[src/rtl/noc_pkg.sv]
// Shared types and constants for the NoC output-port arbiter.
package noc_pkg;

  typedef enum logic [1:0] {
    IDLE,
    HOLD,
    RELEASE
  } arb_state_t;

  localparam int WIDTH_PKT_DEF = 12;
  localparam int ADDR_W        = 4;   // destination address lives in the packet MSBs
  localparam int MODE_RR       = 0;
  localparam int MODE_FIXED    = 1;

endpackage

[src/rtl/noc_rr_arbiter_if.sv]
// Bundle of the input req/ack channels and the single output channel of the arbiter.
interface noc_rr_arbiter_if #(
  parameter int N_IN      = 5,
  parameter int WIDTH_PKT = noc_pkg::WIDTH_PKT_DEF
);
  localparam int SW = $clog2(N_IN);

  logic [N_IN-1:0]           in_req;
  logic [N_IN-1:0]           in_ack;
  logic [N_IN*WIDTH_PKT-1:0] in_data;
  logic                      out_req;
  logic                      out_ack;
  logic [WIDTH_PKT-1:0]      out_data;
  logic [SW-1:0]             out_src;

  // master: the routing stage feeding packets and the sink acknowledging them
  modport master (
    output in_req, in_data, out_ack,
    input  in_ack, out_req, out_data, out_src
  );

  // slave: the arbiter itself
  modport slave (
    input  in_req, in_data, out_ack,
    output in_ack, out_req, out_data, out_src
  );

endinterface

[src/rtl/pkt_fifo.sv]
// Synchronous FIFO with combinational head output, wrapping pointers and an occupancy count.
module pkt_fifo #(
  parameter int WIDTH = 12,
  parameter int DEPTH = 2
) (
  input  logic             clk,
  input  logic             rst,
  input  logic             push,
  input  logic             pop,
  input  logic [WIDTH-1:0] din,
  output logic [WIDTH-1:0] dout,
  output logic             full,
  output logic             empty
);

  localparam int PW = (DEPTH > 1) ? $clog2(DEPTH) : 1;
  localparam int CW = $clog2(DEPTH) + 1;

  logic [WIDTH-1:0] mem [DEPTH];
  logic [PW-1:0]    wr_ptr, rd_ptr;
  logic [CW-1:0]    count;
  logic             do_push, do_pop;

  function automatic logic [PW-1:0] next_ptr(input logic [PW-1:0] p);
    return (p == PW'(DEPTH - 1)) ? '0 : p + PW'(1);
  endfunction

  assign do_push = push && !full;
  assign do_pop  = pop && !empty;

  // NOTE: the storage array has no reset; the count alone decides validity,
  // so clearing the data would only cost reset fan-out.
  always_ff @(posedge clk) begin
    if (do_push) mem[wr_ptr] <= din;
  end

  // NOTE: state is updated with <= so every register samples pre-edge values,
  // independent of the order of statements or processes.
  always_ff @(posedge clk) begin
    if (rst) begin
      wr_ptr <= '0;
      rd_ptr <= '0;
      count  <= '0;
    end else begin
      if (do_push) wr_ptr <= next_ptr(wr_ptr);
      if (do_pop)  rd_ptr <= next_ptr(rd_ptr);
      case ({do_push, do_pop})
        2'b10:   count <= count + CW'(1);
        2'b01:   count <= count - CW'(1);
        default: count <= count;
      endcase
    end
  end

  assign dout  = mem[rd_ptr];
  assign full  = (count == CW'(DEPTH));
  assign empty = (count == '0);

endmodule

[src/rtl/noc_rr_arbiter.sv]
// Router output-port arbiter: buffers N_IN four-phase inputs and forwards one packet at a time.
module noc_rr_arbiter
  import noc_pkg::*;
#(
  parameter int N_IN      = 5,
  parameter int WIDTH_PKT = WIDTH_PKT_DEF,
  parameter int DEPTH     = 2,
  parameter int MODE      = MODE_RR
) (
  input logic              clk,
  input logic              rst,
  noc_rr_arbiter_if.slave  bus
);

  localparam int SW = $clog2(N_IN);

  typedef struct packed {
    logic          valid;
    logic [SW-1:0] idx;
  } grant_t;

  logic [N_IN-1:0]      ack, push, pop, full, empty;
  logic [WIDTH_PKT-1:0] head [N_IN];
  arb_state_t           state, state_nxt;
  logic [SW-1:0]        last, src;
  logic [WIDTH_PKT-1:0] data_q;
  grant_t               grant;
  logic                 req_c, pop_en;

  // Input side: capture on the first edge req is seen with space, hold ack until req drops.
  assign push = bus.in_req & ~ack & ~full;

  always_ff @(posedge clk) begin
    if (rst) begin
      ack <= '0;
    end else begin
      for (int i = 0; i < N_IN; i++) begin
        if (push[i])                     ack[i] <= 1'b1;
        else if (ack[i] && !bus.in_req[i]) ack[i] <= 1'b0;
      end
    end
  end

  for (genvar gi = 0; gi < N_IN; gi++) begin : g_fifo
    pkt_fifo #(
      .WIDTH (WIDTH_PKT),
      .DEPTH (DEPTH)
    ) u_fifo (
      .clk   (clk),
      .rst   (rst),
      .push  (push[gi]),
      .pop   (pop[gi]),
      .din   (bus.in_data[gi*WIDTH_PKT +: WIDTH_PKT]),
      .dout  (head[gi]),
      .full  (full[gi]),
      .empty (empty[gi])
    );
    assign pop[gi] = pop_en && (src == SW'(gi));
  end

  // Scan from the highest candidate down so the first-priority index is written last.
  function automatic grant_t pick(input logic [N_IN-1:0] ne, input logic [SW-1:0] lst);
    grant_t        g;
    int            idx;
    logic [SW-1:0] idx_b;
    g = '0;
    for (int k = N_IN; k >= 1; k--) begin
      idx   = (MODE == MODE_FIXED) ? (k - 1) : ((int'(lst) + k) % N_IN);
      idx_b = SW'(idx);
      if (ne[idx_b]) begin
        g.valid = 1'b1;
        g.idx   = idx_b;
      end
    end
    return g;
  endfunction

  assign grant = pick(~empty, last);

  // State register plus the registered grant, packet and round-robin pointer.
  always_ff @(posedge clk) begin
    if (rst) begin
      state  <= IDLE;
      data_q <= '0;
      src    <= '0;
      last   <= SW'(N_IN - 1);
    end else begin
      state <= state_nxt;
      if (state == IDLE && grant.valid) begin
        data_q <= head[grant.idx];
        src    <= grant.idx;
      end
      if (pop_en) last <= src;
    end
  end

  // NOTE: every combinational output gets a default first, so no path can infer a latch.
  always_comb begin
    state_nxt = state;
    unique case (state)
      IDLE:    if (grant.valid)  state_nxt = HOLD;
      HOLD:    if (bus.out_ack)  state_nxt = RELEASE;
      RELEASE: if (!bus.out_ack) state_nxt = IDLE;
      default: state_nxt = IDLE;
    endcase
  end

  always_comb begin
    req_c  = 1'b0;
    pop_en = 1'b0;
    if (state == HOLD) begin
      req_c  = 1'b1;
      pop_en = bus.out_ack;
    end
  end

  assign bus.in_ack   = ack;
  assign bus.out_req  = req_c;
  assign bus.out_data = data_q;
  assign bus.out_src  = src;

endmodule

[src/flat_wrapper.sv]
// flat-port wrapper written by rule: the top's interface ports become plain ports
module noc_rr_arbiter_flat import noc_pkg::*;
#(
  parameter int N_IN      = 5,
  parameter int WIDTH_PKT = WIDTH_PKT_DEF,
  parameter int DEPTH     = 2,
  parameter int MODE      = MODE_RR
)
  (clk, rst, bus_in_req, bus_in_data, bus_out_ack, bus_in_ack, bus_out_req, bus_out_data, bus_out_src);
  noc_rr_arbiter_if #(.N_IN(N_IN), .WIDTH_PKT(WIDTH_PKT)) bus_i ();
  input logic clk;
  input logic rst;
  input wire logic [$bits(bus_i.in_req)-1:0] bus_in_req;
  input wire logic [$bits(bus_i.in_data)-1:0] bus_in_data;
  input wire logic [$bits(bus_i.out_ack)-1:0] bus_out_ack;
  output wire logic [$bits(bus_i.in_ack)-1:0] bus_in_ack;
  output wire logic [$bits(bus_i.out_req)-1:0] bus_out_req;
  output wire logic [$bits(bus_i.out_data)-1:0] bus_out_data;
  output wire logic [$bits(bus_i.out_src)-1:0] bus_out_src;
  assign bus_i.in_req = bus_in_req;
  assign bus_i.in_data = bus_in_data;
  assign bus_i.out_ack = bus_out_ack;
  assign bus_in_ack = bus_i.in_ack;
  assign bus_out_req = bus_i.out_req;
  assign bus_out_data = bus_i.out_data;
  assign bus_out_src = bus_i.out_src;
  noc_rr_arbiter #(.N_IN(N_IN), .WIDTH_PKT(WIDTH_PKT), .DEPTH(DEPTH), .MODE(MODE)) u_core (.clk(clk), .rst(rst), .bus(bus_i));
endmodule
[config.mk]
export PLATFORM = asap7
export DESIGN_NAME = noc_rr_arbiter_flat
export DESIGN_NICKNAME = d
export VERILOG_FILES = /design/src/rtl/noc_pkg.sv /design/src/rtl/noc_rr_arbiter_if.sv /design/src/rtl/pkt_fifo.sv /design/src/rtl/noc_rr_arbiter.sv /design/src/flat_wrapper.sv
export SDC_FILE = /design/constraint.sdc
export NUM_CORES = 1
export LEC_CHECK = 0
export ABC_AREA = 1
export BUFFER_PORTS_ARGS = -buffer_cell BUFx3_ASAP7_75t_R
export CAP_MARGIN = 25
export CORE_ASPECT_RATIO = 0.75
export CORE_MARGIN = 2.5
export CORE_UTILIZATION = 40
export CORNER = BC
export CTS_CLUSTER_SIZE = 28
export DETAILED_ROUTE_END_ITERATION = 10
export PLACE_DENSITY_LB_ADDON = 0.05
export SYNTH_ARGS = -nofsm -noshare
export SYNTH_HDL_FRONTEND = slang
export SYNTH_HIERARCHICAL = 1
export SYNTH_MINIMUM_KEEP_SIZE = 0
export SYNTH_SLANG_ARGS = --single-unit
[constraint.sdc]
# times in ps, capacitances in fF
create_clock -name clk -period 680 [get_ports clk]
set_input_delay 102 -clock clk [delete_from_list [all_inputs] [get_ports clk]]
set_output_delay 102 -clock clk [all_outputs]
set_load 5 [all_outputs]
======== After elaboration in Yosys (flattened, before gate mapping) ========
Memories as Yosys holds them, arrays and structs flattened. A register that Yosys moved wholly into a read port is not among the register bits.
Index checks and enable logic that the tools add are counted.
word-level totals
  output and inout bits ................... 21
  logic and storage cells ................. 218
  memories kept ........................... 5
  input port bits ......................... 68
  bits in writable memories ............... 120
  register bits after elaboration ......... 45
cells by class
  add/subtract/negate cells ............... 25
  divide/modulo/power cells ............... 5
  multiplexer cells ....................... 69
  equality and inequality tests ........... 24
  bitwise operators ....................... 6
  reduce and logical (&&, ||, !) cells .... 54
  $lt $le $gt $ge ......................... 6
memory list
  memory                       words  width  rd ports  clocked after memory_dff  write ports  line            RTL
  u_core.g_fifo[0].u_fifo.mem  2      12     1         1                         1            pkt_fifo.sv:19  logic [WIDTH-1:0] mem [DEPTH];
  u_core.g_fifo[1].u_fifo.mem  2      12     1         1                         1            pkt_fifo.sv:19
  u_core.g_fifo[2].u_fifo.mem  2      12     1         1                         1            pkt_fifo.sv:19
  u_core.g_fifo[3].u_fifo.mem  2      12     1         1                         1            pkt_fifo.sv:19
  u_core.g_fifo[4].u_fifo.mem  2      12     1         1                         1            pkt_fifo.sv:19
operators with widths
  kind                   number
  $mod 32x4->32 const B  5
  $mux 1                 47
  $bmux 12 s3            1
  $mux 12                2
  $eq 2x2->1 const B     11
  $logic_and 1x1->1      21
  $lt 3x4->1 const B     5
  $mux 4                 5
  $pmux 2 s2             5
  $reduce_bool 2->1      10
  $bmux 1 s3             5
  $logic_not 1->1        15
  $not 5->5              3
  $eq 2x1->1 const B     6
  $logic_not 2->1        6
  $add 1x1->1 const B    10
  $add 2x1->2 const B    5
  $and 5x5->5            2
  $sub 2x1->2 const B    5
  $add 3x2->4 const B    2
  $add 3x3->4 const B    2
  $eq 3x2->1 const B     2
  $mux 2                 3
  $pmux 2 s3             1
  other kinds (9)        10

======== Depth between registers and ports, before layout ========
Gate-level depths: netlist (run 1).
  depth after elaboration ................. 13
  depth in mapped cells ................... 18
  gate-level depth less buffers ........... 17

======== Hierarchy ========
Netlist (run 1), hierarchy kept.
modules (own cells, without submodules)
  module          area an instance (sq um)  seq. area each (sq um)  instances  cells an instance
  pkt_fifo        19.479                    8.456                   5          148
  noc_rr_arbiter  45.562                    7.290                   1          465

======== Worst setup path before layout (run 1) ========
OpenSTA, ideal clock, no wires.
  path type ............................... reg-to-reg
  from .................................... reg u_core.g_fifo[3].u_fifo.count[0]
  to ...................................... reg u_core.data_q[11], in the netlist u_core/bus.out_data[11]
  arrival ................................. 289.6 ps
  library setup time ...................... 13.9 ps
  required time ........................... 666.1 ps
  stages on the path, launching flop included .. 19
  period minus slack after synthesis ...... 303.5 ps
  setup slack ............................. 376.5 ps
  path buffers ............................ 2
  path through ............................ DFFHQNx1 AND2x2 BUFx2 INVx1 AOI21x1 AOI21x1 OAI21x1 AOI21x1 NOR2x1 OAI21x1 INVx1 NAND2x1 AOI21x1 BUFx4f AOI21x1 NAND2x1 NAND2x1 OAI21x1 AOI21x1
between the ends
  cells in the longest elaborated chain, start to end .. 13
  elaborated cells on any way between the ends .. 22
  classes of those cells .................. 18 x mux; 2 x bitwise; 2 x reduce/logical
RTL lines
  element                                     line                  RTL
  start: declaration                          pkt_fifo.sv:21        logic [CW-1:0] count;
  start signal: assignment                    pkt_fifo.sv:48        2'b10: count <= count + CW'(1);
  start signal: assignment                    pkt_fifo.sv:49        2'b01: count <= count - CW'(1);
  start signal: assignment                    pkt_fifo.sv:50        default: count <= count;
  $logic_not 2->1 (*)                         pkt_fifo.sv:57        assign empty = (count == '0);
  named net u_core.empty[3]                   noc_rr_arbiter.sv:22  logic [N_IN-1:0] ack, push, pop, full, empty;
  $not 5->5 (*)                               noc_rr_arbiter.sv:78  assign grant = pick(~empty, last);
  $bmux 1 s3                                  noc_rr_arbiter.sv:70  if (ne[idx_b]) begin
  $mux 1 (not written as such)                noc_rr_arbiter.sv:70
  $mux 4 (4 in a row)                         noc_rr_arbiter.sv:70
  $mux 4 (*)                                  noc_rr_arbiter.sv:70
  $not 3->4 (not written as such)             noc_rr_arbiter.sv:90  data_q <= head[grant.idx];
  $bmux 12 s3                                 noc_rr_arbiter.sv:90
  $mux 12 (not written as such) (2 in a row)  noc_rr_arbiter.sv:90
  end signal: assignment                      noc_rr_arbiter.sv:90
  end: declaration                            noc_rr_arbiter.sv:26  logic [WIDTH_PKT-1:0] data_q;
Mark *: on every way through the listed nets, which the timed path passes. The rest lies on a longest branch. The select of a mux whose other input is x is not followed.
A chain may end at the register's enable or synchronous reset.

======== Final worst setup path (run 1) ========
  from .................................... reg u_core.last[2]
  to ...................................... reg u_core.data_q[4], in the netlist u_core/bus.out_data[4]
between the ends
  cells in the longest elaborated chain, start to end .. 13
  elaborated cells on any way between the ends .. 30
  classes of those cells .................. 5 x add/sub; 5 x div; 18 x mux; 1 x bitwise; 1 x reduce/logical
RTL lines
  element                                     line                  RTL
  start: declaration                          noc_rr_arbiter.sv:25  logic [SW-1:0] last, src;
  start signal: assignment                    noc_rr_arbiter.sv:86  last <= SW'(N_IN - 1);
  start signal: assignment                    noc_rr_arbiter.sv:93  if (pop_en) last <= src;
  $add 3x3->4                                 noc_rr_arbiter.sv:68  idx = (MODE == MODE_FIXED) ? (k - 1) : ((int'(lst) + k) % N_IN);
  $mod 32x4->32                               noc_rr_arbiter.sv:68
  $bmux 1 s3                                  noc_rr_arbiter.sv:70
  $mux 1 (not written as such)                noc_rr_arbiter.sv:70
  $mux 4 (4 in a row)                         noc_rr_arbiter.sv:70
  $mux 4 (*)                                  noc_rr_arbiter.sv:70
  $not 3->4 (not written as such)             noc_rr_arbiter.sv:90
  $bmux 12 s3                                 noc_rr_arbiter.sv:90
  $mux 12 (not written as such) (2 in a row)  noc_rr_arbiter.sv:90
Mark *: on every way between the ends. The rest lies on a longest branch, timed or not. The select of a mux whose other input is x is not followed.

==> metrics.md, run 1 <==
| Metric | Value |
|---|---|
| First-pass GRT wire length | 4500 um |
| Lkg Pwr | 91.3 nW |
| Via Count | 8987 |
| CTS Hold Bufs | 0 |
| Final Util | 45.0% |
| Routed wl M3 | 1190 um |
| CP startpoint | u_core/last[2]$_SDFFE_PP1P_ |
| Status | complete, no violations |
| Cell Rows | 59 |
| Clock-pin slew on the worst setup and hold paths | 13 ps |
| Starting DRT DRC Count | 124 |
| CP bufs+invs | 2 |
| Max Clock Freq | 2160 MHz |
| Synth cell count leaders | NAND2x1, INVx1, OAI21x1, DFFHQNx1, NOR2x1 |
| Main synth FF type | DFFHQNx1 |
| Area growth from synthesis to final layout | 9.09% |
| Crit Path Class | register to register |
| Syn nets | 1273 |
| Yosys cell types | 27 |
| Ys async rst share | 0% |
| Global Route Usage Sum | 6.12% |
| Clock Sinks | 170 |
| Die height | 21.4 um |
| CTS tree | done |
| Relative slew slack | 36.8% |
| Final worst slack | 217 ps |
| Setup bufs post-CTS | 0 |
| CTS H-Tree Depth | 4 |
| Mapped Avg Cell Area | 0.119 sq um |
| Worst r2r src | u_core/last[2]$_SDFFE_PP1P_ |
| Number of top-level pins | 89 |
| Max clock buf depth | 2 |
| WL M4 | 181 um |
| Vias/cell | 6.49 |
| Tcrit/Tclk final | 68.0% |
| Final wirelength | 2840 um |
| Synth warn | 38 |
| Top sig layer | M5 |
| Top cell type's share of synthesized area | 34.7% |
| Layout Nets | 1323 |
| Final HPWL DP | 2250 um |
| Post-synthesis register bit count | 170 |
| Slew at the pin closest to its max-slew limit | 202 ps |
| Post-route DRC | 0 |
| DR WL/cell | 2.05 um |
| GP Congestion | 0.568 |
| Area contributors post-synth | DFFHQNx1, OAI21x1, NAND2x1 |
| Critical path's top delay family | compound AO/OA/AOI/OAI gates |
| Core area | 347 sq um |
| Peak fanout along the critical path | 25 |
| Minimum clock period | 463 ps |
| Fin. max-slew vios | 0 |
| Worst Clk Skew | 6.04 ps |
| Number of global-route vias before repair | 8353 |
| Share of cells above drive strength 1 | 14.7% |
| ANT nets after route | 0 |
| Max cap viols | 0 |
| Storage cell area | 49.6 sq um |
| Startpoint types | register |
| Critical Path AT | 507 ps |
| Final hold violation count | 0 |
| Initial core utilization | 41.2% |
| Area leader, netlist | DFFHQNx1 |
| Final hold slack | 34.9 ps |
| Max VDD drop | 4.80 mV |
| Multi-input logic area | 77.1 sq um |
| Die area | 573 sq um |
| PortBufs | 88 |
| Area of the mapped netlist | 143 sq um |
| # fillers | 1904 |
| CP cell instances | INVx4 > NAND3x1 > OAI21x1 > NOR2x1 > INVx1 > AOI21x1 > NOR2x2 > NAND2x1 > AOI21x1 > OAI21x1 > NAND2x2 > OAI21x1 > OAI21x1 > AOI21x1 |
| TritonRoute pass-1 iters | 4 |
| CTS Buf Count | 17 |
| # diodes | 0 |
| Largest net degree at the start of global routing | 30 |
| Crit path required time | 724 ps |
| Crit-path most repeated cell | OAI21x1 |
| Final setup TNS | 0 ps |
| RSZ-0062 raised after global routing | no |
| Root buffer cell | BUFx8 |
| Setup Viol. Count Final | 0 |
| Count of cells resized by post-cts repair | 0 |
| Clock latency on the worst-skew pair | 62 ps |
| Pwr dens | 13500 nW/um^2 |
| CP max stage delay | 89 ps |
| Wl on M2 | 1350 um |
| Die width | 26.8 um |
| Hold Startpoint | u_core/g_fifo[1].u_fifo/mem[0][9]$_DFFE_PP_ |
| Worst Hold Class | register to register |
| Most common cell in the netlist | NAND2x1 |
| Crit-path slowest cell | DFFHQNx1 |
| Post-synthesis sequential area ratio | 34.7% |
| Worst setup EP type | register |
| Gr ovfl total | 0 |
| Post-Synthesis Cells | 1205 |
| Placement-stage worst setup slack | 223 ps |
-- sequential cells by signal (all words and copies together) (netlist names), named ones only --
signal / count
u_core/g_fifo.u_fifo/wr_ptr: 5
u_core/bus.in_ack: 5
u_core/bus.out_src: 3
u_core/g_fifo.u_fifo/count: 10
u_core/g_fifo.u_fifo/rd_ptr: 5
u_core/state: 2
u_core/bus.out_data: 12
u_core/last: 3
u_core/g_fifo.u_fifo/mem: 120
-- cells in the final DEF, fill, tap and decap left out, types with 2 or more instances in the layout --
master	instances
NAND2x1	233
INVx1	203
OAI21x1	197
DFFHQNx1	170
NOR2x1	97
BUFx3	88
AOI21x1	81
AO21x1	73
OA21x2	17
BUFx16f	16
AND2x2	16
AND3x1	14
NOR2x2	11
OA211x2	7
INVx4	6
OR3x1	5
NAND3x1	4
BUFx24	3
NAND2x2	3
BUFx2	2
INVx3	2
AND4x1	2
XOR2x2	2
XNOR2x2	2
-- area by class of cell --
| cell class | count | share of cell area (%) |
|---|---|---|
| inverter | 210 | 6.07 |
| tap | 118 | 2.21 |
| multi-input combinational | 766 | 49.5 |
| sequential | 170 | 31.8 |
| timing repair buffer | 90 | 5.16 |
| clock inverter | 7 | 0.757 |
| clock buffer | 24 | 4.56 |
-- cells by family after synthesis --
family | after synthesis | share of synthesized area [%]
buffers and inverters | 269 | 11.4
and+or+nand+nor | 386 | 24.5
AOI/OAI and AO/OA | 376 | 29.0
DFF | 170 | 34.7
xor gates and xnor gates | 4 | 0.449
-- metrics by stage --
step | cells | power (W) | cell area (sq um)
CTS | 1385 | 0.00213 | 156
global route | 1385 | 0.00220 | 156
detailed placement | 1354 | 0.00165 | 148
global placement | 1352 | 0.00164 | 147
floorplan | 1205 | 0.00153 | 143
finish | 1385 | 0.00211 | 156
-- power breakdown --
part	internal [W]	leakage (nW)	switching, W
sequential	0.000568	26.7	0.000101
combinational	0.000350	56.8	0.000608
clock	0.000308	7.76	0.000177
total	0.00123	91.3	0.000886
-- worst reg2reg max path, stage by stage (launching register included) --
cell and delay [ps]:
DFFHQNx1 89, INVx4 28, NAND3x1 42, OAI21x1 19, NOR2x1 15, INVx1 10, AOI21x1 17, NOR2x2 16
NAND2x1 16, AOI21x1 12, OAI21x1 85, NAND2x2 53, OAI21x1 25, OAI21x1 12, AOI21x1 11
-- per-layer routing --
layer / global-route usage [%] / vias to the layer above
M7: 0 / -
M6: 0 / 0
M5: 1.91 / 0
M4: 2.42 / 77
M3: 10.5 / 274
M2: 15.2 / 4767
M1: - / 3869
-- final timing paths --
path	cells after the start	to	slack, ps
worst max-delay path	14	u_core/bus.out_data[4]$_SDFFE_PP0P_	217
worst min-delay path	1	u_core/g_fifo[1].u_fifo/mem[0][9]$_DFFE_PP_	35
worst max register to register	14	u_core/bus.out_data[4]$_SDFFE_PP0P_	217
worst min register to register	1	u_core/g_fifo[1].u_fifo/mem[0][9]$_DFFE_PP_	35
Power figures use the tool's default switching activity.
==> inputs of run 2 (changes only) <==
==> constraint.sdc (replaced) <==
# times in ps, capacitances in fF
create_clock -name clk -period 440 [get_ports clk]
set_input_delay 66 -clock clk [delete_from_list [all_inputs] [get_ports clk]]
set_output_delay 66 -clock clk [all_outputs]
set_load 5 [all_outputs]
==> metrics.md, run 2 (synthesis gave the netlist of run 1 again) <==
| Metric | Value |
|---|---|
| Critical Path AT | 420 ps (was 507 ps) |
| Worst r2r src | u_core/last[2]$_SDFFE_PP1P_ (unchanged) |
| CTS tree | done (unchanged) |
| Root buffer cell | BUFx8 (unchanged) |
| Final hold violation count | 0 (unchanged) |
| CP startpoint | u_core/last[2]$_SDFFE_PP1P_ (unchanged) |
| Setup Viol. Count Final | 0 (unchanged) |
| Hold Startpoint | bus_in_data[19] (was u_core/g_fifo[1].u_fifo/mem[0][9]$_DFFE_PP_) |
| Most frequent cells in the layout | NAND2x1, INVx1, OAI21x1 (unchanged) |
| Peak fanout along the critical path | 13 (was 25) |
| Startpoint types | register (unchanged) |
| CTS Buf Count | 17 (unchanged) |
| Share of cells above drive strength 1 | 15.0% (was 14.7%) |
| Placed cells | 1358 (was 1354) |
| Via Count | 9093 (was 8987) |
| Die height | 21.4 um (unchanged) |
| GP Congestion | 0.565 (was 0.568) |
| Final HPWL DP | 2300 um (was 2250 um) |
| Lkg Pwr | 91.2 nW (was 91.3 nW) |
| CP bufs+invs | 2 (unchanged) |
| ANT nets after route | 0 (unchanged) |
| Worst setup EP type | register (unchanged) |
| Count of cells resized by post-cts repair | 0 (unchanged) |
| Number of top-level pins | 89 (unchanged) |
| Tcrit/Tclk final | 85.8% (was 68.0%) |
| Max reg flops | 120 (unchanged) |
| Post-route DRC | 0 (unchanged) |
| Status | complete, no violations (unchanged) |
| Number of global-route vias before repair | 8439 (was 8353) |
| Max clock buf depth | 2 (unchanged) |
| Worst Hold Class | primary input to register (was register to register) |
| Crit-path most repeated cell | OAI21x1 (unchanged) |
| Max cap viols | 0 (unchanged) |
| Clock Sinks | 170 (unchanged) |
| Post-Layout Cell Count | 1390 (was 1385) |
| Die area | 573 sq um (unchanged) |
| Minimum clock period | 377 ps (was 463 ps) |
| Max VDD drop | 7.71 mV (was 4.80 mV) |
| Core area | 347 sq um (unchanged) |
| Relative slew slack | 49.2% (was 36.8%) |
| First-pass GRT wire length | 4530 um (was 4500 um) |
| Pwr dens | 20700 nW/um^2 (was 13500 nW/um^2) |
| Largest net degree at the start of global routing | 30 (unchanged) |
| Area growth from synthesis to final layout | 9.31% (was 9.09%) |
| RSZ-0062 raised after global routing | no (unchanged) |
| Clock latency on the worst-skew pair | 68 ps (was 62 ps) |
| Global Route Usage Sum | 6.21% (was 6.12%) |
| Layout Nets | 1327 (was 1323) |
| Setup bufs post-CTS | 0 (unchanged) |
| Crit path required time | 482 ps (was 724 ps) |
| CP max stage delay | 74 ps (was 89 ps) |
| Worst Clk Skew | 14.0 ps (was 6.04 ps) |
| Critical path's top delay family | compound AO/OA/AOI/OAI gates (unchanged) |
| CP cell instances | INVx4 > NAND3x1 > OAI21x1 > NOR2x1 > INVx1 > AOI21x1 > NOR2x2 > NAND2x1 > AOI21x1 > OAI21x1 > NAND2x2 > OAI21x1 > OAI21x1 > AOI21x1 (unchanged) |
| Cell Rows | 59 (unchanged) |
| PortBufs | 88 (unchanged) |
| Max Clock Freq | 2650 MHz (was 2160 MHz) |
| CTS H-Tree Depth | 4 (unchanged) |
| Most common library cell in the layout ignoring fill and taps | NAND2x1 (unchanged) |
| Fin. max-slew vios | 0 (unchanged) |
| Vias/cell | 6.54 (was 6.49) |
| Clock-pin slew on the worst setup and hold paths | 14 ps (was 13 ps) |
| CTS Hold Bufs | 0 (unchanged) |
| Crit-path slowest cell | DFFHQNx1 (unchanged) |
| Gr ovfl total | 0 (unchanged) |
| Initial core utilization | 41.2% (unchanged) |
| Final setup TNS | 0 ps (unchanged) |
| # diodes | 0 (unchanged) |
| Final wirelength | 2920 um (was 2840 um) |
| Crit Path Class | register to register (unchanged) |
| Top reg by flops | u_core/g_fifo.u_fifo/mem (unchanged) |
| Die width | 26.8 um (unchanged) |
| TritonRoute pass-1 iters | 4 (unchanged) |
| DR WL/cell | 2.10 um (was 2.05 um) |
| Slew at the pin closest to its max-slew limit | 163 ps (was 202 ps) |
| Starting DRT DRC Count | 137 (was 124) |
-- run 2: changes by cell type in the layout (fill, tap and decap cells not counted) --
cell	delta
INVx5	+1
BUFx2	-1
BUFx24	-2
CKINVDCx6p67	-1
INVx8	+1
BUFx6f	+1
BUFx3	+4
BUFx12	+1
INVx6	-1
BUFx10	-1
CKINVDCx5p33	+3
-- run 2: power breakdown --
group	switching, W	total [W]	internal [W]
Combinational	0.000946	0.00148	0.000531
Clock	0.000284	0.000721	0.000437
Sequential	0.000151	0.00103	0.000878
Total	0.00138	0.00323	0.00185
-- run 2: per-layer routing --
| metal | vias to the layer above | wire (um) | track usage, % |
|---|---|---|---|
| M3 | 315 | 1250 | 10.9 |
| M5 | 0 | 144 | 2.33 |
| M1 | 3878 | - | - |
| M4 | 92 | 192 | 2.31 |
| M7 | - | 0 | 0 |
| M6 | 0 | 0 | 0 |
| M2 | 4808 | 1330 | 14.9 |
-- run 2: stage by stage --
stage	hold WS [ps]	power, W	instance area [sq um]	worst slack [ps]	util [%]
final	11.2	0.00323	156	62.6	45.1
after global routing	8.38	0.00335	156	53.0	45.1
after CTS	9.98	0.00325	156	72.1	45.1
after detailed placement	35.0	0.00253	148	73.2	42.7
after global placement	34.8	0.00253	148	73.2	42.6
after floorplan	34.0	0.00237	143	137	-
-- run 2: worst paths after layout --
path | slack [ps] | end | cells after the start
worst max register to register | 63 | u_core/bus.out_data[4]$_SDFFE_PP0P_ | 14
worst max-delay path | 63 | u_core/bus.out_data[4]$_SDFFE_PP0P_ | 14
worst min register to register | 35 | u_core/g_fifo[0].u_fifo/mem[0][10]$_DFFE_PP_ | 1
worst min-delay path | 11 | u_core/g_fifo[1].u_fifo/mem[0][7]$_DFFE_PP_ | 3
-- run 2: cell type report --
class / count / area, sq um
sequential: 170 / 49.6
fill: 1871 / 190
multi-input combinational: 766 / 77.1
clock buffer: 22 / 6.40
tap: 118 / 3.44
clock inverter: 10 / 1.92
inverter: 210 / 9.46
timing repair buffer: 94 / 8.34
-- run 2: worst register-to-register path, stage delays in order, from the launching register on --
cell and delay, ps:
DFFHQNx1 74, INVx4 24, NAND3x1 40, OAI21x1 19, NOR2x1 14, INVx1 10, AOI21x1 17, NOR2x2 15
NAND2x1 15, AOI21x1 10, OAI21x1 38, NAND2x2 40, OAI21x1 21, OAI21x1 11, AOI21x1 11
==> inputs of run 3 (changes only) <==
--- a/config.mk
+++ b/config.mk
@@ -15,6 +15,7 @@
 export CTS_CLUSTER_SIZE = 28
 export DETAILED_ROUTE_END_ITERATION = 10
 export PLACE_DENSITY_LB_ADDON = 0.05
+export REMOVE_ABC_BUFFERS = 1
 export SYNTH_ARGS = -nofsm -noshare
 export SYNTH_HDL_FRONTEND = slang
 export SYNTH_HIERARCHICAL = 1
==> metrics.md, run 3 (synthesis gave the netlist of run 1 again) <==
| Metric | Value |
|---|---|
| Setup bufs post-CTS | 0 (unchanged) |
| CTS tree | done (unchanged) |
| Number of top-level pins | 89 (unchanged) |
| Die area | 573 sq um (unchanged) |
| Layout Nets | 1327 (unchanged) |
| RSZ-0062 raised after global routing | no (unchanged) |
| Setup Viol. Count Final | 0 (unchanged) |
| TritonRoute pass-1 iters | 4 (unchanged) |
| Crit path required time | 486 ps (was 482 ps) |
| RR Endpoint | u_core/bus.out_data[7]$_SDFFE_PP0P_ (was u_core/bus.out_data[4]$_SDFFE_PP0P_) |
| DR WL/cell | 2.09 um (was 2.10 um) |
| Hold EP | u_core/g_fifo[4].u_fifo/mem[0][11]$_DFFE_PP_ (was u_core/g_fifo[1].u_fifo/mem[0][7]$_DFFE_PP_) |
| Lkg Pwr | 90.7 nW (was 91.2 nW) |
| Status | complete, no violations (unchanged) |
| Most common library cell in the layout ignoring fill and taps | NAND2x1 (unchanged) |
| Minimum clock period | 365 ps (was 377 ps) |
| First-pass GRT wire length | 4510 um (was 4530 um) |
| Die width | 26.8 um (unchanged) |
| Final wirelength | 2900 um (was 2920 um) |
| Relative slew slack | 47.1% (was 49.2%) |
| Largest net degree at the start of global routing | 30 (unchanged) |
| Tcrit/Tclk final | 82.9% (was 85.8%) |
| Area growth from synthesis to final layout | 8.40% (was 9.31%) |
| Top reg by flops | u_core/g_fifo.u_fifo/mem (unchanged) |
| PortBufs | 88 (unchanged) |
| Max reg flops | 120 (unchanged) |
| Max clock buf depth | 2 (unchanged) |
| Gr ovfl total | 0 (unchanged) |
| GP Congestion | 0.549 (was 0.565) |
| Max Clock Freq | 2740 MHz (was 2650 MHz) |
| ANT nets after route | 0 (unchanged) |
| Share of cells above drive strength 1 | 15.0% (unchanged) |
| # fillers | 1866 (was 1871) |
| Max cap viols | 0 (unchanged) |
| Global Route Usage Sum | 6.19% (was 6.21%) |
| # diodes | 0 (unchanged) |
| Pwr dens | 20500 nW/um^2 (was 20700 nW/um^2) |
| Final setup TNS | 0 ps (unchanged) |
| Worst setup EP type | register (unchanged) |
| Worst Hold Path Cells | 3 (unchanged) |
| Post-route DRC | 0 (unchanged) |
| Die height | 21.4 um (unchanged) |
| Worst r2r src | u_core/last[0]$_SDFFE_PP0P_ (was u_core/last[2]$_SDFFE_PP1P_) |
| Root buffer cell | BUFx8 (unchanged) |
| Clock latency on the worst-skew pair | 61 ps (was 68 ps) |
| Core area | 347 sq um (unchanged) |
| Cell Rows | 59 (unchanged) |
| Final HPWL DP | 2280 um (was 2300 um) |
| Slew at the pin closest to its max-slew limit | 169 ps (was 163 ps) |
| Peak fanout along the critical path | 24 (was 13) |
| Fin. max-slew vios | 0 (unchanged) |
| Crit Path Class | register to register (unchanged) |
| Count of cells resized by post-cts repair | 0 (unchanged) |
| CTS H-Tree Depth | 4 (unchanged) |
| CTS Hold Bufs | 0 (unchanged) |
| Critical Path AT | 411 ps (was 420 ps) |
| Hold Startpoint | bus_in_data[59] (was bus_in_data[19]) |
| Most frequent cells in the layout | NAND2x1, INVx1, OAI21x1 (unchanged) |
| Number of global-route vias before repair | 8181 (was 8439) |
| R2R cell count | 15 (was 14) |
| Final Total Pwr | 0.00318 W (was 0.00323 W) |
| Clock Sinks | 170 (unchanged) |
| Startpoint types | register (unchanged) |
| Starting DRT DRC Count | 82 (was 137) |
| Worst Clk Skew | 7.08 ps (was 14.0 ps) |
| Final hold violation count | 0 (unchanged) |
| Max VDD drop | 7.65 mV (was 7.71 mV) |
| Via Count | 9046 (was 9093) |
| CTS Buf Count | 17 (unchanged) |
| Worst Hold Class | primary input to register (unchanged) |
| Initial core utilization | 41.2% (unchanged) |
| Vias/cell | 6.51 (was 6.54) |
| R2r setup slk | 75 ps (was 63 ps) |
| Clock-pin slew on the worst setup and hold paths | 12 ps (was 14 ps) |
## run 3: changes by cell type in the layout (fill, tap and decap cells not counted), sizes merged
cell and delta:
CKINVDC -4, INV +4
## run 3: how the worst max path moves through the flow
stage / cells past startpoint / start / end
2_1_floorplan: 14 / u_core/last[1]$_SDFFE_PP0P_ / u_core/bus.out_data[0]$_SDFFE_PP0P_
6_report: 15 / u_core/last[0]$_SDFFE_PP0P_ / u_core/bus.out_data[7]$_SDFFE_PP0P_
5_1_grt: 15 / u_core/last[0]$_SDFFE_PP0P_ / u_core/bus.out_data[7]$_SDFFE_PP0P_
3_5_place_dp: 15 / u_core/last[0]$_SDFFE_PP0P_ / u_core/bus.out_data[7]$_SDFFE_PP0P_
4_1_cts: 15 / u_core/last[0]$_SDFFE_PP0P_ / u_core/bus.out_data[7]$_SDFFE_PP0P_
3_3_place_gp: 15 / u_core/last[0]$_SDFFE_PP0P_ / u_core/bus.out_data[10]$_SDFFE_PP0P_
## run 3: per-stage QoR
stage / util, % / hold WS [ps] / cell area, sq um / cells / worst slack (ps)
CTS: 44.7 / 14.4 / 155 / 1390 / 86.5
floorplan: - / 34.1 / 136 / 1146 / 27.9
global placement: 42.6 / 34.8 / 148 / 1357 / 87.9
global route: 44.7 / 15.9 / 155 / 1390 / 62.7
finish: 44.7 / 17.8 / 155 / 1390 / 75.3
detailed placement: 42.7 / 34.9 / 148 / 1358 / 89.9
## run 3: layout make-up
type | count | area [sq um] | share of cell area, %
well taps | 118 | 3.44 | 2.22
repair buffers | 94 | 8.28 | 5.34
multi-input cells | 766 | 77.1 | 49.8
clock buffers | 22 | 6.08 | 3.92
flip-flops and latches | 170 | 49.6 | 32.0
clock inverters | 10 | 1.01 | 0.649
inverters | 210 | 9.46 | 6.11
## run 3: per-layer routing
layer  global-route usage, %  wire (um)  vias up
M1                         -          -     3878
M2                      16.0       1430     4815
M3                      10.3       1190      277
M4                      2.25        181       76
M5                      1.81        100        0
M6                         0          0        0
M7                         0          0        -
## run 3: where the power goes
group          switching [W]  internal [W]
Sequential          0.000147      0.000878
Clock               0.000274      0.000408
Combinational       0.000947      0.000528
## run 3: critical path: stages (launching register included)
cell      delay [ps]
DFFHQNx1          52
BUFx3             28
XOR2x2            42
OAI21x1           20
NAND2x1           14
NAND2x1           11
AOI21x1           25
OAI21x1           17
AOI21x1           13
OAI21x1           13
BUFx3             29
NAND2x1           22
NAND2x1           10
NAND2x1           12
OAI21x1            8
AOI21x1           11
